This design was run with modified .lib files in place of the original ASAP7 PDK's. Gate delays, capacitances and power were changed (see the excerpt below), so these are not the results of the original ASAP7. The PDK's .lef, .gds and wire RC files are unchanged.

$ cat src/rtl/psi_seq_merge.sv
// psi_seq_merge: running intersection of N strictly ascending party sets,
// merged one party at a time against an accumulator with a two-pointer walk.
module psi_seq_merge #(
    parameter int W = 4,
    parameter int K = 4,
    parameter int N = 8
) (
    input  logic                   clk,
    input  logic                   rst,
    input  logic                   in_valid,
    output logic                   in_ready,
    input  logic [W*K-1:0]         in_set,
    output logic                   out_valid,
    input  logic                   out_ready,
    output logic [W*K-1:0]         o,
    output logic [$clog2(K+1)-1:0] o_count,
    output logic                   busy,
    output logic [1:0]             dbg_state_o,
    output logic [$clog2(N+1)-1:0] dbg_pcnt_o,
    output logic [$clog2(K+1)-1:0] dbg_acnt_o,
    output logic [W*K-1:0]         dbg_a_o
);
    // Handshakes: a party set transfers on a rising edge with in_valid && in_ready;
    // the result transfers on a rising edge with out_valid && out_ready, and
    // o/o_count stay stable while out_valid is high and out_ready is low.

    localparam int CW = $clog2(K+1);
    localparam int PW = $clog2(N+1);
    localparam int IW = (K > 1) ? $clog2(K) : 1;
    localparam logic [CW-1:0] K_C = CW'(K);
    localparam logic [PW-1:0] N_C = PW'(N);

    typedef enum logic [1:0] {
        ACCEPT = 2'd0,
        MERGE  = 2'd1,
        DONE   = 2'd2
    } state_e;

    state_e        state_q, state_d;
    logic [W-1:0]  a_q [K];
    logic [W-1:0]  a_d [K];
    logic [W-1:0]  s_q [K];
    logic [W-1:0]  s_d [K];
    logic [W-1:0]  b_q [K];
    logic [W-1:0]  b_d [K];
    logic [CW-1:0] acnt_q, acnt_d;
    logic [CW-1:0] ncnt_q, ncnt_d;
    logic [CW-1:0] i_q, i_d;
    logic [CW-1:0] j_q, j_d;
    logic [PW-1:0] pcnt_q, pcnt_d;
    logic [W-1:0]  a_el;
    logic [W-1:0]  b_el;
    logic [W*K-1:0] a_flat;

    always_comb begin
        state_d = state_q;
        acnt_d  = acnt_q;
        ncnt_d  = ncnt_q;
        i_d     = i_q;
        j_d     = j_q;
        pcnt_d  = pcnt_q;
        for (int k = 0; k < K; k++) begin
            a_d[k] = a_q[k];
            s_d[k] = s_q[k];
            b_d[k] = b_q[k];
        end
        // Pointer bounds are checked before these elements are used.
        a_el = a_q[i_q[IW-1:0]];
        b_el = b_q[j_q[IW-1:0]];

        case (state_q)
            ACCEPT: begin
                if (in_valid) begin
                    for (int k = 0; k < K; k++) b_d[k] = in_set[W*k +: W];
                    if (pcnt_q == '0) begin
                        for (int k = 0; k < K; k++) a_d[k] = in_set[W*k +: W];
                        acnt_d  = K_C;
                        pcnt_d  = PW'(1);
                        state_d = (N == 1) ? DONE : ACCEPT;
                    end else begin
                        i_d     = '0;
                        j_d     = '0;
                        ncnt_d  = '0;
                        state_d = MERGE;
                    end
                end
            end
            MERGE: begin
                if ((i_q < acnt_q) && (j_q < K_C)) begin
                    if (a_el == b_el) begin
                        s_d[ncnt_q[IW-1:0]] = a_el;
                        ncnt_d = ncnt_q + CW'(1);
                        i_d    = i_q + CW'(1);
                        j_d    = j_q + CW'(1);
                    end else if (a_el < b_el) begin
                        i_d = i_q + CW'(1);
                    end else begin
                        j_d = j_q + CW'(1);
                    end
                end else begin
                    // Staging slots past ncnt may hold stale matches from earlier parties.
                    for (int k = 0; k < K; k++) a_d[k] = (CW'(k) < ncnt_q) ? s_q[k] : '0;
                    acnt_d  = ncnt_q;
                    pcnt_d  = pcnt_q + PW'(1);
                    state_d = ((pcnt_q + PW'(1)) == N_C) ? DONE : ACCEPT;
                end
            end
            DONE: begin
                if (out_ready) begin
                    for (int k = 0; k < K; k++) a_d[k] = '0;
                    acnt_d  = '0;
                    pcnt_d  = '0;
                    state_d = ACCEPT;
                end
            end
            default: state_d = ACCEPT;
        endcase
    end

    always_ff @(posedge clk) begin
        if (rst) begin
            state_q <= ACCEPT;
            acnt_q  <= '0;
            ncnt_q  <= '0;
            i_q     <= '0;
            j_q     <= '0;
            pcnt_q  <= '0;
            for (int k = 0; k < K; k++) begin
                a_q[k] <= '0;
                s_q[k] <= '0;
                b_q[k] <= '0;
            end
        end else begin
            state_q <= state_d;
            acnt_q  <= acnt_d;
            ncnt_q  <= ncnt_d;
            i_q     <= i_d;
            j_q     <= j_d;
            pcnt_q  <= pcnt_d;
            for (int k = 0; k < K; k++) begin
                a_q[k] <= a_d[k];
                s_q[k] <= s_d[k];
                b_q[k] <= b_d[k];
            end
        end
    end

    always_comb begin
        a_flat = '0;
        for (int k = 0; k < K; k++) a_flat[W*k +: W] = a_q[k];
    end

    assign in_ready    = (state_q == ACCEPT);
    assign busy        = (state_q == MERGE);
    assign out_valid   = (state_q == DONE);
    assign o           = out_valid ? a_flat : '0;
    assign o_count     = out_valid ? acnt_q : '0;
    assign dbg_state_o = state_q;
    assign dbg_pcnt_o  = pcnt_q;
    assign dbg_acnt_o  = acnt_q;
    assign dbg_a_o     = a_flat;

endmodule

$ cat config.mk
export PLATFORM = asap7
export DESIGN_NAME = psi_seq_merge
export DESIGN_NICKNAME = d
export VERILOG_FILES = /design/src/rtl/psi_seq_merge.sv
export SDC_FILE = /design/constraint.sdc
export NUM_CORES = 1
export LEC_CHECK = 0
export BUFFER_PORTS_ARGS = -buffer_cell BUFx2_ASAP7_75t_R
export CAP_MARGIN = 20
export CORE_ASPECT_RATIO = 0.8
export CORE_MARGIN = 0.5
export CORE_UTILIZATION = 40
export CORNER = TC
export CTS_CLUSTER_DIAMETER = 25
export DETAILED_ROUTE_END_ITERATION = 7
export SLEW_MARGIN = 10
export SYNTH_ARGS = -nofsm -noshare
export SYNTH_HDL_FRONTEND = slang
export SYNTH_SLANG_ARGS = --single-unit
export TC_NLDM_LIB_FILES = /design/modified/asap7sc7p5t_AO_RVT_TT_nldm_211120.lib /design/modified/asap7sc7p5t_INVBUF_RVT_TT_nldm_220122.lib /design/modified/asap7sc7p5t_OA_RVT_TT_nldm_211120.lib /design/modified/asap7sc7p5t_SIMPLE_RVT_TT_nldm_211120.lib /design/modified/asap7sc7p5t_SEQ_RVT_TT_nldm_220123.lib
$ cat constraint.sdc
# times in ps, capacitances in fF
create_clock -name clk -period 430 [get_ports clk]
set_input_delay 86 -clock clk [delete_from_list [all_inputs] [get_ports clk]]
set_output_delay 86 -clock clk [all_outputs]
set_load 2 [all_outputs]
$ cat asap7_excerpts/config.mk
# Some lines of asap7/config.mk
# A value set with ?= is a default, which the design's own settings replace.
export DONT_USE_CELLS          = *x1p*_ASAP7* *xp*_ASAP7*
export DONT_USE_CELLS          += SDF* ICG*
export PLACE_DENSITY ?= 0.60
export MIN_ROUTING_LAYER       ?= M2
export MIN_CLK_ROUTING_LAYER   ?= M4
export MAX_ROUTING_LAYER       ?= M7
$ cat asap7_excerpts/tech.lef
# Some lines of asap7/lef/asap7_tech_1x_201209.lef
LAYER M1
  TYPE ROUTING ;
  DIRECTION VERTICAL ;
  PITCH 0.036 ;
  WIDTH 0.018 ;
END M1
LAYER M2
  TYPE ROUTING ;
  DIRECTION HORIZONTAL ;
  WIDTH 0.018 ;
  PITCH 0.045 0.036 ;
END M2
LAYER M3
  TYPE ROUTING ;
  DIRECTION VERTICAL ;
  PITCH 0.036 ;
  WIDTH 0.018 ;
END M3
LAYER M4
  TYPE ROUTING ;
  DIRECTION HORIZONTAL ;
  PITCH 0.048 ;
  WIDTH 0.024 ;
END M4
LAYER M5
  TYPE ROUTING ;
  DIRECTION VERTICAL ;
  PITCH 0.048 ;
  WIDTH 0.024 ;
END M5
LAYER M6
  TYPE ROUTING ;
  DIRECTION HORIZONTAL ;
  PITCH 0.064 ;
  WIDTH 0.032 ;
END M6
LAYER M7
  TYPE ROUTING ;
  DIRECTION VERTICAL ;
  PITCH 0.064 ;
  WIDTH 0.032 ;
  TYPE ROUTING ;
  DIRECTION VERTICAL ;
END M7
# Some lines of asap7/lef/asap7sc7p5t_28_R_1x_220121a.lef
SITE asap7sc7p5t
  CLASS CORE ;
  SIZE 0.054 BY 0.270 ;
END asap7sc7p5t
$ cat asap7_excerpts/setRC.tcl
# Some lines of asap7/setRC.tcl
# Resistance in kohm and capacitance in fF, per um of wire. Final timing uses extracted values instead.
set_layer_rc -layer M2 -resistance 4.62311E-02 -capacitance 1.84542E-01
set_layer_rc -layer M3 -resistance 3.63251E-02 -capacitance 1.53955E-01
set_layer_rc -layer M4 -resistance 2.03083E-02 -capacitance 1.89434E-01
set_layer_rc -layer M5 -resistance 1.93005E-02 -capacitance 1.71593E-01
set_layer_rc -layer M6 -resistance 1.18619E-02 -capacitance 1.76146E-01
set_layer_rc -layer M7 -resistance 1.25311E-02 -capacitance 1.47030E-01
set_wire_rc -signal -resistance 3.23151E-02 -capacitance 1.73323E-01
set_wire_rc -clock -resistance 5.13971E-02 -capacitance 1.44549E-01
$ cat asap7_excerpts/modified/cells.lib
/* modified .lib (not the original values) */
/* An excerpt, not the whole library; the values are the modified ones that the flow read. It holds,
   for a selection of cell families, the type with the most total area after synthesis of the first
   run. Some cells of the worst setup path after synthesis of the first run are included. Delay
   tables are given for some arcs of that path, cut to the rows and columns near its slews and
   loads. Of an arc's conditions, only those that set its delay on the path are kept. Further tables
   are examples, with their first few index points only. Units and nominal conditions, the same in
   each file, are given once. Other cells, attributes and tables are omitted. */
/* /design/modified/asap7sc7p5t_AO_RVT_TT_nldm_211120.lib (modified) */
library (asap7sc7p5t_AO_RVT_TT_nldm_211120) {
  delay_model : table_lookup;
  capacitive_load_unit (1,ff);
  leakage_power_unit : "1pW";
  time_unit : "1ps";
  voltage_unit : "1V";
  nom_voltage : 0.7;
  lu_table_template (delay_template_7x7_x1) {
    variable_1 : input_net_transition;
    variable_2 : total_output_net_capacitance;
  }
  power_lut_template (power_template_7x7_x1) {
    variable_1 : input_transition_time;
    variable_2 : total_output_net_capacitance;
  }
  cell (AO211x2_ASAP7_75t_R) {
    area : 0.23328;
    pin (Y) {
      direction : output;
      function : "(A1 * A2) + (B) + (C)";
      max_capacitance : 92.16;
      timing () {
        related_pin : "B";
        timing_sense : positive_unate;
        timing_type : combinational;
        when : "(A1 * !A2 * !C)";
        cell_fall (delay_template_7x7_x1) {
          index_1 ("5, 10");
          index_2 ("1.44, 2.88");
          values ( \
            "19.8752, 22.7761", \
            "20.9526, 23.8641" \
          );
        }
      }
    }
    pin (A1) {
      direction : input;
      capacitance : 0.642303;
    }
    pin (A2) {
      direction : input;
      capacitance : 0.605197;
    }
    pin (B) {
      direction : input;
      capacitance : 0.582295;
    }
    pin (C) {
      direction : input;
      capacitance : 0.610507;
    }
  }
  cell (AOI211x1_ASAP7_75t_R) {
    area : 0.17496;
    leakage_power () {
      value : 74.5912;
    }
    pin (Y) {
      direction : output;
      function : "(!A1 * !B * !C) + (!A2 * !B * !C)";
      max_capacitance : 46.08;
      internal_power () {
        related_pin : "C";
        when : "(!A1 * !A2 * !B)";
        rise_power (power_template_7x7_x1) {
          index_1 ("5, 10, 20");
          index_2 ("0.72, 1.44, 2.88");
          values ( \
            "0.284842, 0.28858, 0.291849", \
            "0.277875, 0.281483, 0.286932", \
            "0.27211, 0.276, 0.278062" \
          );
        }
      }
    }
    pin (A1) {
      direction : input;
      capacitance : 0.58316;
    }
    pin (A2) {
      direction : input;
      capacitance : 0.642591;
    }
    pin (B) {
      direction : input;
      capacitance : 0.625277;
    }
    pin (C) {
      direction : input;
      capacitance : 0.684575;
    }
  }
}
/* /design/modified/asap7sc7p5t_INVBUF_RVT_TT_nldm_220122.lib (modified) */
library (asap7sc7p5t_INVBUF_RVT_TT_nldm_211120) {
  lu_table_template (delay_template_7x7_x1) {
    variable_1 : input_net_transition;
    variable_2 : total_output_net_capacitance;
  }
  power_lut_template (power_template_7x7_x1) {
    variable_1 : input_transition_time;
    variable_2 : total_output_net_capacitance;
  }
  cell (BUFx2_ASAP7_75t_R) {
    area : 0.0729;
    leakage_power () {
      value : 166.44;
    }
    pin (Y) {
      direction : output;
      function : "A";
      max_capacitance : 92.16;
      internal_power () {
        related_pin : "A";
        rise_power (power_template_7x7_x1) {
          index_1 ("5, 10");
          index_2 ("1.44, 2.88");
          values ( \
            "0.165103, 0.172999", \
            "0.161641, 0.168881" \
          );
        }
      }
    }
    pin (A) {
      direction : input;
      capacitance : 0.464823;
    }
  }
  cell (BUFx6f_ASAP7_75t_R) {
    area : 0.1458;
    pin (Y) {
      direction : output;
      function : "A";
      max_capacitance : 184.32;
      timing () {
        related_pin : "A";
        timing_sense : positive_unate;
        timing_type : combinational;
        cell_fall (delay_template_7x7_x1) {
          index_1 ("10, 20, 40");
          index_2 ("2.88, 5.76, 11.52");
          values ( \
            "15.0329, 16.9458, 20.1481", \
            "18.0713, 19.9571, 23.1597", \
            "23.1826, 25.162, 28.4758" \
          );
        }
      }
    }
    pin (A) {
      direction : input;
      capacitance : 1.0465;
    }
  }
  cell (INVx1_ASAP7_75t_R) {
    area : 0.04374;
    leakage_power () {
      value : 44.5082;
    }
    pin (Y) {
      direction : output;
      function : "!A";
      max_capacitance : 46.08;
      timing () {
        related_pin : "A";
        timing_sense : negative_unate;
        timing_type : combinational;
        cell_rise (delay_template_7x7_x1) {
          index_1 ("5, 10");
          index_2 ("0.72, 1.44");
          values ( \
            "5.94015, 8.46348", \
            "7.48145, 9.98967" \
          );
        }
      }
    }
    pin (A) {
      direction : input;
      capacitance : 0.545537;
    }
  }
}
/* /design/modified/asap7sc7p5t_OA_RVT_TT_nldm_211120.lib (modified) */
library (asap7sc7p5t_OA_RVT_TT_nldm_211120) {
  lu_table_template (delay_template_7x7_x1) {
    variable_1 : input_net_transition;
    variable_2 : total_output_net_capacitance;
  }
  cell (OA211x2_ASAP7_75t_R) {
    area : 0.11664;
    leakage_power () {
      value : 139.432;
    }
    pin (Y) {
      direction : output;
      function : "(A1 * B * C) + (A2 * B * C)";
      max_capacitance : 92.16;
      timing () {
        related_pin : "B";
        timing_sense : positive_unate;
        timing_type : combinational;
        when : "(A1 * A2 * C)";
        cell_fall (delay_template_7x7_x1) {
          index_1 ("5, 10");
          index_2 ("1.44, 2.88, 5.76");
          values ( \
            "26.3175, 29.3243, 34.1454", \
            "27.6266, 30.6586, 35.4512" \
          );
        }
      }
    }
    pin (A1) {
      direction : input;
      capacitance : 0.37095;
    }
    pin (A2) {
      direction : input;
      capacitance : 0.39285;
    }
    pin (B) {
      direction : input;
      capacitance : 0.299297;
    }
    pin (C) {
      direction : input;
      capacitance : 0.307385;
    }
  }
}
/* /design/modified/asap7sc7p5t_SIMPLE_RVT_TT_nldm_211120.lib (modified) */
library (asap7sc7p5t_SIMPLE_RVT_TT_nldm_211120) {
  lu_table_template (delay_template_7x7_x1) {
    variable_1 : input_net_transition;
    variable_2 : total_output_net_capacitance;
  }
  cell (AND2x4_ASAP7_75t_R) {
    area : 0.1458;
    pin (Y) {
      direction : output;
      function : "(A * B)";
      max_capacitance : 184.32;
      timing () {
        related_pin : "B";
        timing_sense : positive_unate;
        timing_type : combinational;
        cell_fall (delay_template_7x7_x1) {
          index_1 ("5, 10");
          index_2 ("2.88, 5.76");
          values ( \
            "24.1774, 28.1796", \
            "26.3381, 30.3844" \
          );
        }
      }
    }
    pin (A) {
      direction : input;
      capacitance : 0.695518;
    }
    pin (B) {
      direction : input;
      capacitance : 0.670764;
    }
  }
  cell (AND3x1_ASAP7_75t_R) {
    area : 0.08748;
    leakage_power () {
      value : 76.5776;
    }
    pin (Y) {
      direction : output;
      function : "(A * B * C)";
      max_capacitance : 46.08;
    }
    pin (A) {
      direction : input;
      capacitance : 0.401033;
    }
    pin (B) {
      direction : input;
      capacitance : 0.37605;
    }
    pin (C) {
      direction : input;
      capacitance : 0.375557;
    }
  }
  cell (MAJx2_ASAP7_75t_R) {
    area : 0.13122;
    leakage_power () {
      value : 220.238;
    }
    pin (Y) {
      direction : output;
      function : "(A * B) + (A * C) + (B * C)";
      max_capacitance : 92.16;
      timing () {
        related_pin : "A";
        timing_sense : positive_unate;
        timing_type : combinational;
        cell_rise (delay_template_7x7_x1) {
          index_1 ("5, 10, 20");
          index_2 ("1.44, 2.88, 5.76");
          values ( \
            "18.0994, 21.3111, 26.7643", \
            "19.3314, 22.5367, 27.9897", \
            "22.0331, 25.2259, 30.6781" \
          );
        }
      }
    }
    pin (A) {
      direction : input;
      capacitance : 0.567737;
    }
    pin (B) {
      direction : input;
      capacitance : 1.07132;
    }
    pin (C) {
      direction : input;
      capacitance : 0.91106;
    }
  }
  cell (NAND2x1_ASAP7_75t_R) {
    area : 0.08748;
    leakage_power () {
      value : 82.112;
    }
    pin (Y) {
      direction : output;
      function : "(!A) + (!B)";
      max_capacitance : 46.08;
      timing () {
        related_pin : "A";
        timing_sense : negative_unate;
        timing_type : combinational;
        cell_rise (delay_template_7x7_x1) {
          index_1 ("5, 10, 20");
          index_2 ("0.72, 1.44, 2.88");
          values ( \
            "9.23562, 11.8738, 17.0193", \
            "10.7623, 13.4871, 18.6154", \
            "14.0181, 16.6915, 21.8834" \
          );
        }
      }
    }
    pin (A) {
      direction : input;
      capacitance : 0.930772;
    }
    pin (B) {
      direction : input;
      capacitance : 0.930911;
    }
  }
  cell (NOR2x1_ASAP7_75t_R) {
    area : 0.08748;
    leakage_power () {
      value : 132.942;
    }
    pin (Y) {
      direction : output;
      function : "(!A * !B)";
      max_capacitance : 46.08;
    }
    pin (A) {
      direction : input;
      capacitance : 0.690938;
    }
    pin (B) {
      direction : input;
      capacitance : 0.701854;
    }
  }
  cell (NOR3x1_ASAP7_75t_R) {
    area : 0.16038;
    pin (Y) {
      direction : output;
      function : "(!A * !B * !C)";
      max_capacitance : 46.08;
      timing () {
        related_pin : "A";
        timing_sense : negative_unate;
        timing_type : combinational;
        cell_rise (delay_template_7x7_x1) {
          index_1 ("10, 20");
          index_2 ("1.44, 2.88, 5.76");
          values ( \
            "17.1117, 24.3699, 38.7638", \
            "20.712, 28.0012, 42.4895" \
          );
        }
      }
    }
    pin (A) {
      direction : input;
      capacitance : 0.90793;
    }
    pin (B) {
      direction : input;
      capacitance : 0.881965;
    }
    pin (C) {
      direction : input;
      capacitance : 0.852288;
    }
  }
  cell (OR3x1_ASAP7_75t_R) {
    area : 0.08748;
    leakage_power () {
      value : 82.9807;
    }
    pin (Y) {
      direction : output;
      function : "(A) + (B) + (C)";
      max_capacitance : 46.08;
    }
    pin (A) {
      direction : input;
      capacitance : 0.573764;
    }
    pin (B) {
      direction : input;
      capacitance : 0.53647;
    }
    pin (C) {
      direction : input;
      capacitance : 0.536748;
    }
  }
  cell (OR4x1_ASAP7_75t_R) {
    area : 0.10206;
    pin (Y) {
      direction : output;
      function : "(A) + (B) + (C) + (D)";
      max_capacitance : 46.08;
      timing () {
        related_pin : "B";
        timing_sense : positive_unate;
        timing_type : combinational;
        cell_fall (delay_template_7x7_x1) {
          index_1 ("10, 20, 40");
          index_2 ("0.72, 1.44");
          values ( \
            "34.2945, 38.251", \
            "36.4102, 40.3561", \
            "40.9116, 44.8442" \
          );
        }
      }
    }
    pin (A) {
      direction : input;
      capacitance : 0.57829;
    }
    pin (B) {
      direction : input;
      capacitance : 0.535299;
    }
    pin (C) {
      direction : input;
      capacitance : 0.531344;
    }
    pin (D) {
      direction : input;
      capacitance : 0.550215;
    }
  }
}
/* /design/modified/asap7sc7p5t_SEQ_RVT_TT_nldm_220123.lib (modified) */
library (asap7sc7p5t_SEQ_RVT_TT_nldm_220123) {
  lu_table_template (delay_template_7x7) {
    variable_1 : input_net_transition;
    variable_2 : total_output_net_capacitance;
  }
  power_lut_template (passive_power_template_7x1) {
    variable_1 : input_transition_time;
  }
  cell (DFFHQNx1_ASAP7_75t_R) {
    area : 0.2916;
    leakage_power () {
      value : 248.116;
    }
    pin (QN) {
      direction : output;
      function : "IQN";
      max_capacitance : 46.08;
      timing () {
        related_pin : "CLK";
        timing_sense : non_unate;
        timing_type : rising_edge;
        cell_fall (delay_template_7x7) {
          index_1 ("5, 10");
          index_2 ("0.72, 1.44");
          values ( \
            "47.6663, 53.1606", \
            "49.4921, 54.9848" \
          );
        }
      }
    }
    pin (CLK) {
      direction : input;
      capacitance : 0.398778;
      internal_power () {
        when : "(!D * !QN)";
        fall_power (passive_power_template_7x1) {
          index_1 ("5, 10, 20");
          values ( \
            "0.648436, 0.644558, 0.637892" \
          );
        }
      }
    }
    pin (D) {
      direction : input;
      capacitance : 0.46941;
    }
    ff (IQN,IQNN) {
      clocked_on : "CLK";
      next_state : "!D";
    }
  }
}
(results with the modified .lib)
Use of the excerpt's cells after synthesis of the first run
cells by type
  library cell      count  area of all instances (um^2)
  DFFHQNx1          70     20.412
  AOI211x1          31     5.424
  BUFx2             67     4.884
  OA211x2           37     4.316
  NAND2x1           36     3.149
  INVx1             66     2.887
  AND3x1            29     2.537
  AO211x2           9      2.100
  NOR2x1            18     1.575
  OR3x1             13     1.137
  BUFx6f            6      0.875
  OR4x1             6      0.612
  NOR3x1            2      0.321
  AND2x4            1      0.146
  MAJx2             1      0.131
  other types (18)  114    12.320
  total             506    62.825

Worst setup path after synthesis of the first run, arc by arc
No wires, ideal clock.

start of the path
  path kind = register to register
  launch clock arrival = 0.0 ps

arc by arc
  library cell  timing arc  transitions  input slew (ps)  fanout  load capacitance (fF)  cell delay (ps)  output arrival (ps)
  DFFHQNx1      CLK->QN     rise->fall   0.0              2       1.40                   51.1             51.1
  BUFx6f        A->Y        fall->fall   25.9             10      5.30                   21.2             72.2
  AND2x4        B->Y        fall->fall   9.5              1       0.58                   22.9             95.1
  AO211x2       B->Y        fall->fall   8.3              3       1.52                   20.8             115.9
  OA211x2       B->Y        fall->fall   9.8              3       1.79                   28.3             144.2
  OR4x1         B->Y        fall->fall   12.6             1       1.05                   36.6             180.8
  BUFx6f        A->Y        fall->fall   15.9             9       6.18                   19.0             199.8
  NOR3x1        A->Y        fall->rise   10.0             7       3.19                   25.9             225.7
  AND5x1        E->Y        rise->rise   44.6             1       0.40                   58.5             284.2
  AO21x1        B->Y        rise->rise   19.0             1       0.55                   14.6             298.9
  BUFx3         A->Y        rise->rise   8.1              1       0.47                   12.6             311.5

end of the path
  data arrival time = 311.5 ps
  data required time = 417.8 ps
  setup slack = 106.4 ps

(results with the modified .lib)
==> results of run 1 <==
-- per-stage QoR --
step / power [uW] / cell area (um2) / std cells
floorplan: 387.9 / 62.83 / 506
global placement: 412.0 / 64.71 / 586
detailed placement: 412.3 / 64.71 / 586
CTS: 570.4 / 67.13 / 602
global route: 585.1 / 67.13 / 602
finish: 568.6 / 67.13 / 602
-- layer usage --
layer	GRT usage, %	vias up	part of all wire [%]	wire length (um)
M2	24.62	2409	48	653
M3	14.81	234	41	555
M1	-	1742	-	-
M6	0	0	0	0
M4	3.240	28	9.0	121
M7	0	-	0	0
M5	1.741	0	1.3	18
-- power by group through the flow --
stage / clock [uW] / combinational [uW] / sequential [uW]
finish: 164 / 150 / 255
global route: 172 / 157 / 256
CTS: 166 / 150 / 255
detailed placement: 0 / 149 / 263
global placement: 0 / 149 / 263
floorplan: 0 / 127 / 261
-- cell families after synthesis --
kind of cell             count (synthesis)  share of synthesized area (%)
AO/OA/AOI/OAI                          158                          33.53
buffers and inverters                  142                          14.18
AND/OR/NAND/NOR                        135                          19.59
flip-flops                              70                          32.49
adder cells (fa/ha/maj)                  1                         0.2089
-- sequential cells by signal, summed over array words and instances, names as in the netlist, named ones only --
register	flops
a_q	16
dbg_acnt_o	3
j_q	3
b_q	16
dbg_pcnt_o	4
s_q	16
ncnt_q	3
dbg_state_o	2
i_q	3
-- final cells by class --
cell class / count / area (um2) / share of cell area (%)
inverters: 66 / 2.887 / 4.301
multi-input cells: 294 / 33.50 / 49.91
well taps: 82 / 2.391 / 3.562
repair buffers: 74 / 5.511 / 8.210
clock inverters: 1 / 0.1021 / 0.1520
flip-flops and latches: 70 / 20.41 / 30.41
clock buffers: 15 / 2.318 / 3.454
-- path summary, 6_finish.rpt --
check,start,to
max,flop,s_q[0][2]
min,in_set[6],b_q[1][2]
max reg2reg,flop,s_q[0][2]
min reg2reg,a_q[2][0],a_q[2][0]
-- worst reg2reg max path, stage delays in order, from the launching register on --
cell	delay, ps
DFFHQNx1_ASAP7_75t_R	97
AND2x2_ASAP7_75t_R	54
AO211x2_ASAP7_75t_R	24
OA211x2_ASAP7_75t_R	29
AO211x2_ASAP7_75t_R	30
OR4x2_ASAP7_75t_R	66
NOR2x1_ASAP7_75t_R	37
OA211x2_ASAP7_75t_R	25
-- placed cells by master (no fill, tap or decap), drive strengths merged, types with 2 or more instances in the layout --
cell type and n:
OR3 13, AOI211 31, AND4 4, BUF 89, NAND2 36, AO221 3
OA211 37, AND3 29, NOR3 2, OR2 9, OR5 2, AO211 9
AO21 23, OR4 7, DFFHQN 70, AND2 14, INV 67, AO32 2
AO22 19, AOI21 7, NOR2 18, OA21 15, OAI21 9
==> impl_summary.md, run 1 <==
Placement
Before CTS, the worst setup slack after placement is 64.44 ps. Routability-driven placement finished with a final weighted congestion of 0.5867. The count of input and output buffers is 66.

Once detailed placement completed, the half-perimeter wirelength came to 1021 um.

Worst setup path
For the worst flop-to-flop path, the logic depth is 7. The worst setup path is launched from a flop. The arrival time at the worst endpoint is 413 ps. The worst setup slack for register-to-register paths is 56 ps. The worst setup path is of the flop to flop kind. STA classifies the critical path endpoint as a flop. Of all nets on the critical path, the largest fanout is 15.

Among cell families on the critical path, the largest total delay comes from simple AND/OR/NAND/NOR gates. On the worst path, the slowest cell contributes a delay of 97 ps. The slowest library cell on the worst path is DFFHQNx1_ASAP7_75t_R. The critical path runs through a total of 7 cells. The buffers plus inverters on the worst setup path is 0. Traced cell by cell, the critical path runs through AND2x2 -> AO211x2 -> OA211x2 -> AO211x2 -> OR4x2 -> NOR2x1 -> OA211x2. The required time at the endpoint of the critical path is 469 ps.

CTS
After clock tree synthesis, the setup repair step added 0 buffers. The number of hold buffers added after CTS is 0. At the later pin of the worst-skew pair, clock insertion delay measures 51 ps.

The post-CTS clock slew at the launch and capture registers of the worst setup and hold paths is 19 ps. The number of gates resized after CTS was 0. The H-tree was split into 3 levels. Counting every sink on the clock net gives 70. No sink is reached through more buffers than the 2 on the longest clock path. The clock tree from TritonCTS is built. The TritonCTS buffer count is 9.

The cell at the root of the clock tree is BUFx4_ASAP7_75t_R.

Power and ir drop
IR analysis of the VDD net gives a maximum drop of 2.672 mV. The reported net switching power is 153.4 uW. The sequential share of power is 44.8%.

For this design the ratio of total power to cell area is 8471 nW/um2. The net switching share of the total power is 26.98%. The standby leakage power is 0.05723 uW. The combinational share of power is 26.3%.

The share of total power dissipated in the clock network is 28.8%. The internal portion of the total power is 415.1 uW.

Finish
Once layout is complete, the utilization of the core stands at 43.52%. Relative to the synthesized area, the layout overhead comes to 6.846%. The net count of the finished layout is 535. In the final layout, the share of cells above drive strength 1 is 34.23%. The total of fill cells in the finished design is 779. The repair_antennas step left the layout with diodes totalling 0.

Synth
The proportion of netlist area held by the largest area contributor is 32.49%. After synthesis, the netlist uses 33 different library cells. The top flip-flop cell by instance count after synthesis is DFFHQNx1_ASAP7_75t_R.

The synthesized instance count is 506. A synthesized cell averages 0.1242 um2. The share of flip-flops with an asynchronous set or reset after synthesis is 0%.

After synthesis the netlist holds a flip-flop and latch count of 70. The cell with the most instances after synthesis is DFFHQNx1_ASAP7_75t_R. Yosys attributes the largest share of cell area to DFFHQNx1_ASAP7_75t_R (32%), AOI211x1_ASAP7_75t_R (8.6%), BUFx2_ASAP7_75t_R (7.8%). After synthesis, flip-flops and latches occupy 32.49% of the total area. The number of warning messages in the yosys log is 1. The largest area contributor in the netlist is DFFHQNx1_ASAP7_75t_R. The cell area after synthesis is 62.83 um2. Counting every net in the synthesized netlist gives 526.

By count the netlist is led by DFFHQNx1_ASAP7_75t_R (70), BUFx2_ASAP7_75t_R (67), INVx1_ASAP7_75t_R (66), OA211x2_ASAP7_75t_R (37), NAND2x1_ASAP7_75t_R (36).

Global route
The via count of the first global-routing pass is 4020. The global-route wire length before repair is 2073 um. The global routing usage summed across all routing layers is 8.979%. The total grt overflow is 0.

The pin count of the biggest net entering global routing is 44.

STA
The setup clock skew after layout is 3.593 ps. The relative max-transition margin is 59.23%. Based on the critical path, the design can be clocked at up to 2676 MHz. The final number of max-transition violations is 0. The final setup violation count is 0. The worst path setup slack after routing is 56.24 ps. The final critical-path required period is 373.8 ps. For the pin with the worst max-slew slack, the measured transition is 130.5 ps.

On the final layout, the worst hold slack is 48.89 ps. Setup repair after global routing left no endpoint under its margin. The number of hold-slack violations in the final timing report is 0. The worst path uses 86.92% of the clock period. In the final timing run, aggregate negative setup slack is 0 ps.

Worst hold path
The type of the most critical hold path is input port to flop. The worst hold path was traced through 2 stages.

Route
For this run, the detailed router's first-pass iteration total came to 4. The number of DRC violations after detailed-routing iteration 0 is 91. The via density per instance is 7.331.

The DRC violation count after routing is 0. The number of nets with antenna violations after routing is 0. After detailed routing, the total wire length is 1348 um.

The average wire per cell in the routed design is 2.239 um. The routed layout has 4413 vias.

Run
The tool flagged a number of max-cap violations equal to 0.

Die
The placeable core area is 154.2 um2. In this run the horizontal extent of the chip is 15.01 um. The area enclosed by the die boundary is 183.3 um2. In this run the core area contains 41 standard-cell rows. From bottom edge to top edge, the die measures 12.21 um. Once the floorplan was initialized, standard cells occupied 40.74% of the core. 67 I/O pins were placed.

Run status
The flow ran to the end, and the final reports show no timing, DRC or antenna violations.
Power figures use the tool's default switching activity.
==> run 2: changes to the inputs <==
--- a/config.mk
+++ b/config.mk
@@ -8,7 +8,6 @@
 export BUFFER_PORTS_ARGS = -buffer_cell BUFx2_ASAP7_75t_R
 export CAP_MARGIN = 20
 export CORE_ASPECT_RATIO = 0.8
-export CORE_MARGIN = 0.5
 export CORE_UTILIZATION = 40
 export CORNER = TC
 export CTS_CLUSTER_DIAMETER = 25
(results with the modified .lib)
==> run 2 against run 1 <==
  * Non-clock buffer count stayed put
  * Hold slack got worse by 0.62 ps
  * Utilization fell by 0.31 points
  * Combinational power barely moved
  * Routed wire length increased by 3.1%
  * Critical path depth stayed put
==> impl_summary.md, run 2 (synthesized netlist as in run 1, its figures left out) <==
Power and ir drop
The standby leakage power is 0.05616 uW (-1.9%). The areal power density over the cells is 8120 nW/um2 (-4.1%). The peak ir drop on the vdd network is 2.369 mV (-11%).

Global route
The total grt overflow is 0 (unchanged). The via count of the first global-routing pass is 4019 (-0.025%). The global-route wire length before repair is 2172 um (+4.8%). The pin count of the biggest net entering global routing was 44 (unchanged). The global routing usage summed across all routing layers was 8.125% (-0.85 points).

Worst setup path
The required time at the endpoint of the critical path is 474 ps (+4 ps). The buffers plus inverters on the worst setup path is 0 (unchanged). The worst setup slack for register-to-register paths is 59 ps (+3 ps). The worst setup path is launched from a flop.

Walking the worst path, the cells encountered are AND2x2 -> AO211x2 -> OA211x2 -> AO211x2 -> OR4x2 -> NOR2x1 -> AOI211x1. By startpoint and endpoint, the worst setup path is classified as flop to flop. The slowest library cell on the worst path is DFFHQNx1_ASAP7_75t_R. Counting stages on the worst path, the most repeated cell is AO211x2_ASAP7_75t_R. The kind of cell with the highest combined delay on the critical path is simple AND/OR/NAND/NOR gates. The endpoint of the lowest-slack register-to-register path is s_q[1][2]. The arrival time at the worst endpoint is 415 ps (+2 ps). The peak fanout along the critical path is 15 (unchanged).

The critical path's largest stage delay is 97 ps (about the same). The cell depth of the worst flop-to-flop path is 7 (unchanged). The category of the worst setup path capture point is a flop.

Run status
The run finished with clean final reports.

Route
The first-pass iteration count of the detailed router is 3 (-1). The total routed wirelength is 1390 um (+3.1%). The via density per instance is 7.350 (+0.27%). The DRC violation count after routing is 0 (unchanged). The total number of vias is 4425 (+0.27%).

The number of nets with antenna violations after routing is 0 (unchanged). The routed length on M3 is 566 um (+2.0%). The detailed-routing wirelength on M2 is 655 um (+0.31%). The M4 wire length came to 142 um (+17%). The number of DRC violations after detailed-routing iteration 0 came to 152 (+67%).

The average wire per cell in the routed design came to 2.309 um (+3.1%).

STA
The final setup violation count was 0 (unchanged). The final number of max-transition violations is 0 (unchanged). The relative max-transition margin is 59.18% (about the same). The final critical-path required period came to 371.1 ps (-2.627 ps). The setup clock skew after layout is 3.949 ps (+0.3557 ps). The worst path setup slack after routing is 58.87 ps (+2.627 ps). The number of hold-slack violations in the final timing report came to 0 (unchanged). The share of the cycle needed by the critical path after routing was 86.31% (-0.61 points). The final total negative setup slack is 0 ps (unchanged). Setup repair after global routing left no endpoint under its margin. The highest clock rate is 2694 MHz (+0.71%). The transition time of the tightest slew-check pin was 130.6 ps (+0.1545 ps).

CTS
The cell at the root of the clock tree is BUFx4_ASAP7_75t_R. The post-cts repair resize count came to 0 (unchanged). The buffers inserted during post-CTS setup optimization is 0 (unchanged). The number of hold buffers added after CTS is 0 (unchanged). The worst-skew pair later-pin latency is 53 ps (+2 ps). The sink count of the clock tree is 70 (unchanged). The number of buffers on the longest clock path was 2 (unchanged). The clock tree from TritonCTS is built. The TritonCTS buffer count is 9 (unchanged).

The depth of the CTS H-tree came to 3 (unchanged). The post-CTS clock slew at the launch and capture registers of the worst setup and hold paths came to 19 ps (about the same).

Worst hold path
The worst hold path cell count is 2 (unchanged). The path with the worst hold slack has its endpoint at b_q[0][2]. In this run the most critical hold path is launched from in_set[2].

The type of the most critical hold path is input port to flop.

Placement
The estimated wirelength of the detail-placed design came to 1072 um (+5.0%). The cell count after placement is 586 (unchanged). The routability congestion estimate from global placement is 0.5993 (+2.1%).

The count of input and output buffers is 66 (unchanged). The setup slack after placement is 61.94 ps (-2.500 ps). The standard cell area after detailed placement is 64.71 um2 (unchanged).

Finish
The number of inserted diodes is 0 (unchanged). The layout net count is 535 (unchanged). The total of fill cells in the finished design is 770 (-1.2%). The final standard cell utilization of the core was 43.21% (-0.31 points).

The share of final-layout standard cells stronger than drive strength 1 is 34.23% (unchanged). The cell area after layout is 66.65 um2 (-0.72%). The final cell count without fillers was 602 (unchanged).

The top cell types in the final layout, fill and taps aside, are DFFHQNx1_ASAP7_75t_R (70), BUFx2_ASAP7_75t_R (67), INVx1_ASAP7_75t_R (66). The leading cell type in the layout, fill and taps excluded is DFFHQNx1_ASAP7_75t_R. The growth of design area from synthesis to finish is 6.081%.

In the final layout, the registers with the most flip-flops are a_q (16), b_q (16), s_q (16).

Die
The area enclosed by the die boundary is 211.5 um2 (+15%). The initial core utilization came to 40.74% (unchanged). The placeable core area was 154.2 um2 (unchanged). The number of top-level pins was 67 (unchanged). The number of standard-cell rows in the floorplan came to 41 (unchanged).

The die extent in x is 16.01 um (+6.7%). The die height is 13.21 um (+8.2%).

Run
The max capacitance violation total was 0 (unchanged).
[run 2: cell types whose count changed in the layout (fill, tap and decap cells not counted)]
cell and delta:
BUFx2_ASAP7_75t_R +1, BUFx8_ASAP7_75t_R -1, INVx3_ASAP7_75t_R +2, BUFx10_ASAP7_75t_R -1, BUFx16f_ASAP7_75t_R -1
[run 2: worst max path at each step]
stage                     from   endpoint  slack [ps]  cells past startpoint
final                     flop  s_q[1][2]          59                      7
after global routing      flop  s_q[1][2]          48                      7
after CTS                 flop  s_q[0][2]          63                      7
after detailed placement  flop  s_q[0][2]          62                      7
after global placement    flop  s_q[0][3]          68                      7
after floorplan           flop  ncnt_q[0]         106                     10
[run 2: per-stage QoR]
step / power (uW) / hold WS, ps
2_1_floorplan: 387.9 / 51.66
3_3_place_gp: 412.0 / 53.83
3_5_place_dp: 412.8 / 54.06
4_1_cts: 542.6 / 46.58
5_1_grt: 558.4 / 43.62
6_report: 541.2 / 48.27
[run 2: area by class of cell]
type	instances	area, um2	share of cell area, %
Inverter	66	2.887	4.332
Sequential cell	70	20.41	30.63
Clock buffer	13	1.691	2.538
Timing Repair Buffer	74	5.511	8.270
Clock inverter	3	0.2479	0.3719
Multi-Input combinational cell	294	33.50	50.27
Tap cell	82	2.391	3.588
[run 2: worst reg2reg max path, stage delays in order (launching register included)]
cell and delay, ps:
DFFHQNx1_ASAP7_75t_R 97, AND2x2_ASAP7_75t_R 54, AO211x2_ASAP7_75t_R 23, OA211x2_ASAP7_75t_R 28, AO211x2_ASAP7_75t_R 30, OR4x2_ASAP7_75t_R 67
NOR2x1_ASAP7_75t_R 40, AOI211x1_ASAP7_75t_R 23
[run 2: power breakdown]
part / switching, uW / internal [uW]
logic: 78.7 / 71.4
registers: 11.3 / 244
clock network: 63.6 / 72.3
total: 154 / 387
[run 2: layer usage]
metal	global-route usage (%)	vias to the layer above	part of all wire, %
M1	-	1742	-
M2	22.46	2395	47
M3	12.86	259	41
M4	3.159	29	10
M5	1.655	0	1.8
M6	0	0	0
M7	0	-	0
==> run 3: changes to the inputs <==
--- a/config.mk
+++ b/config.mk
@@ -7,11 +7,15 @@
 export LEC_CHECK = 0
 export BUFFER_PORTS_ARGS = -buffer_cell BUFx2_ASAP7_75t_R
 export CAP_MARGIN = 20
+export CELL_PAD_IN_SITES_DETAIL_PLACEMENT = 0
+export CELL_PAD_IN_SITES_GLOBAL_PLACEMENT = 1
 export CORE_ASPECT_RATIO = 0.8
 export CORE_UTILIZATION = 40
 export CORNER = TC
 export CTS_CLUSTER_DIAMETER = 25
+export CTS_CLUSTER_SIZE = 28
 export DETAILED_ROUTE_END_ITERATION = 7
+export PLACE_DENSITY_LB_ADDON = 0.1
 export SLEW_MARGIN = 10
 export SYNTH_ARGS = -nofsm -noshare
 export SYNTH_HDL_FRONTEND = slang
(results with the modified .lib)
==> run 3 against run 2 <==
  * Clock power is essentially flat
  * Non-clock buffer count decreased by 1
  * Via count down 0.97%
  * Hold slack worse by 1.4 ps
  * Critical path type unchanged
  * Clock skew fell by 0.088 ps
==> impl_summary.md, run 3 (synthesized netlist as in run 1, its figures left out) <==
Run status
The run finished with clean final reports.

Power and ir drop
The standby leakage power was 0.05611 uW (about the same). The areal power density over the cells was 8135 nW/um2 (+0.18%). The peak ir drop on the vdd network is 2.426 mV (+2.4%).

CTS
The TritonCTS buffer count is 9 (unchanged). The post-CTS clock slew at the launch and capture registers of the worst setup and hold paths was 18 ps (about the same). TritonCTS built the clock tree. The depth of the CTS H-tree is 3 (unchanged).

The number of buffers on the longest clock path was 2 (unchanged). The number of hold buffers added after CTS is 0 (unchanged). The post-cts repair resize count is 0 (unchanged). The worst-skew pair later-pin latency is 53 ps (about the same).

The buffers inserted during post-CTS setup optimization is 0 (unchanged). The sink count of the clock tree was 70 (unchanged). The cell at the root of the clock tree is BUFx4_ASAP7_75t_R.

STA
The setup clock skew after layout is 3.861 ps (-0.08762 ps). The final total negative setup slack is 0 ps (unchanged). The highest clock rate is 2606 MHz (-3.3%). The final number of max-transition violations is 0 (unchanged).

The transition time of the tightest slew-check pin was 131.3 ps (+0.6388 ps). Setup repair after global routing left no endpoint under its margin. The number of hold-slack violations in the final timing report is 0 (unchanged).

The final critical-path required period was 383.8 ps (+12.67 ps). The share of the cycle needed by the critical path after routing is 89.26% (+2.9 points). The worst path setup slack after routing is 46.20 ps (-12.67 ps). The relative max-transition margin is 58.98% (-0.20 points).

The final setup violation count is 0 (unchanged).

Worst setup path
The arrival time at the worst endpoint came to 424 ps (+9 ps). The startpoint type of the worst setup path is a flop. The endpoint of the lowest-slack register-to-register path is s_q[0][2]. The cell depth of the worst flop-to-flop path is 7 (unchanged). The worst setup path is of the flop to flop kind. The category of the worst setup path capture point is a flop. The required time at the endpoint of the critical path is 470 ps (-3 ps). The peak fanout along the critical path is 15 (unchanged). The worst setup slack for register-to-register paths is 46 ps (-13 ps).

Die
The number of standard-cell rows in the floorplan was 41 (unchanged). The number of top-level pins is 67 (unchanged). The initial core utilization is 40.74% (unchanged). The die height was 13.21 um (unchanged). The placeable core area was 154.2 um2 (unchanged). The die extent in x is 16.01 um (unchanged). The area enclosed by the die boundary came to 211.5 um2 (unchanged).

Finish
The largest registers in the layout are a_q (16), b_q (16), s_q (16). The final cell count without fillers came to 600 (-0.33%). The number of inserted diodes is 0 (unchanged).

The library cells used most frequently in the layout, excluding fill and tap cells, are DFFHQNx1_ASAP7_75t_R (70), BUFx2_ASAP7_75t_R (67), INVx1_ASAP7_75t_R (66). The combined area of the multi-input logic cells is 33.50 um2 (unchanged). The share of final-layout standard cells stronger than drive strength 1 came to 33.98% (-0.25 points).

The library cell used most frequently in the layout, excluding fill and tap cells, is DFFHQNx1_ASAP7_75t_R. The layout net count came to 534 (-0.19%). The footprint of the flip-flops and latches is 20.41 um2 (unchanged). The growth of design area from synthesis to finish is 5.941%. The total of fill cells in the finished design was 828 (+7.5%).

Global route
The global-route wire length before repair is 2158 um (-0.64%). The pin count of the biggest net entering global routing was 44 (unchanged). The total grt overflow was 0 (unchanged). The via count of the first global-routing pass is 3886 (-3.3%). The global routing usage summed across all routing layers is 8.118% (about the same).

Placement
The count of input and output buffers was 66 (unchanged). The routability congestion estimate from global placement is 0.5542 (-7.5%). The cell count after placement is 585 (-0.17%). The setup slack after placement is 45.45 ps (-16.50 ps).

The estimated wirelength of the detail-placed design came to 1088 um (+1.4%).

Run
The max capacitance violation total is 0 (unchanged).

Route
The total routed wirelength is 1418 um (+2.0%). The average wire per cell in the routed design came to 2.363 um (+2.4%). The first-pass iteration count of the detailed router came to 6 (+3). The number of nets with antenna violations after routing was 0 (unchanged).

The total number of vias came to 4382 (-0.97%). The number of DRC violations after detailed-routing iteration 0 is 97 (-36%). The via density per instance was 7.303 (-0.64%). The DRC violation count after routing is 0 (unchanged).

Worst hold path
The sink of the worst hold path is b_q[2][3]. The tightest min-delay check is of the input port to flop type. The worst hold path cell count was 2 (unchanged). The startpoint identified for the worst hold timing path is in_set[11].
[run 3: cell count changes in the layout (fill, tap and decap cells not counted)]
cell / previous run / this run
BUFx8_ASAP7_75t_R: 1 / 3
INVx3_ASAP7_75t_R: 2 / 0
BUFx10_ASAP7_75t_R: 1 / 0
BUFx3_ASAP7_75t_R: 8 / 7
[run 3: power breakdown]
part	switching (uW)	leakage, uW	internal (uW)
clock network	62.0	0.00300	76.1
logic	77.9	0.0363	70.3
registers	11.2	0.0168	244
[run 3: worst max-delay path by stage]
stage,start,to,slack [ps]
after floorplan,flop,ncnt_q[0],106
after global placement,flop,s_q[0][2],52
after detailed placement,flop,s_q[0][3],45
after CTS,flop,s_q[0][3],46
after global routing,flop,s_q[0][2],34
final,flop,s_q[0][2],46
[run 3: critical path: stages, from the launching register on]
cell and delay, ps:
DFFHQNx1_ASAP7_75t_R 81, AND2x2_ASAP7_75t_R 45, AO211x2_ASAP7_75t_R 22, OA211x2_ASAP7_75t_R 30
OR4x1_ASAP7_75t_R 61, OR4x2_ASAP7_75t_R 72, NOR2x1_ASAP7_75t_R 34, OA211x2_ASAP7_75t_R 25
[run 3: area by class of cell]
type                            instances  share of cell area, %
Sequential cell                        70                  30.67
Clock inverter                          1                 0.1533
Clock buffer                           14                  2.760
Timing Repair Buffer                   73                  8.149
Multi-Input combinational cell        294                  50.34
Tap cell                               82                  3.593
Inverter                               66                  4.337
[run 3: stage by stage]
| step | hold WS (ps) | utilization [%] | instance area [um2] | total power, uW |
|---|---|---|---|---|
| detailed placement | 53.30 | 41.90 | 64.62 | 412.1 |
| finish | 46.92 | 43.16 | 66.56 | 541.4 |
| global placement | 53.70 | 41.90 | 64.62 | 412.2 |
| global route | 44.03 | 43.16 | 66.56 | 559.7 |
| floorplan | 51.66 | - | 62.83 | 387.9 |
| CTS | 46.82 | 43.16 | 66.56 | 545.1 |
[run 3: per-layer routing]
layer	vias up	GRT usage, %	wire (um)
M3	237	13.02	570
M2	2379	22.36	694
M7	-	0	0
M4	27	2.773	124
M1	1739	-	-
M6	0	0	0
M5	0	1.925	29
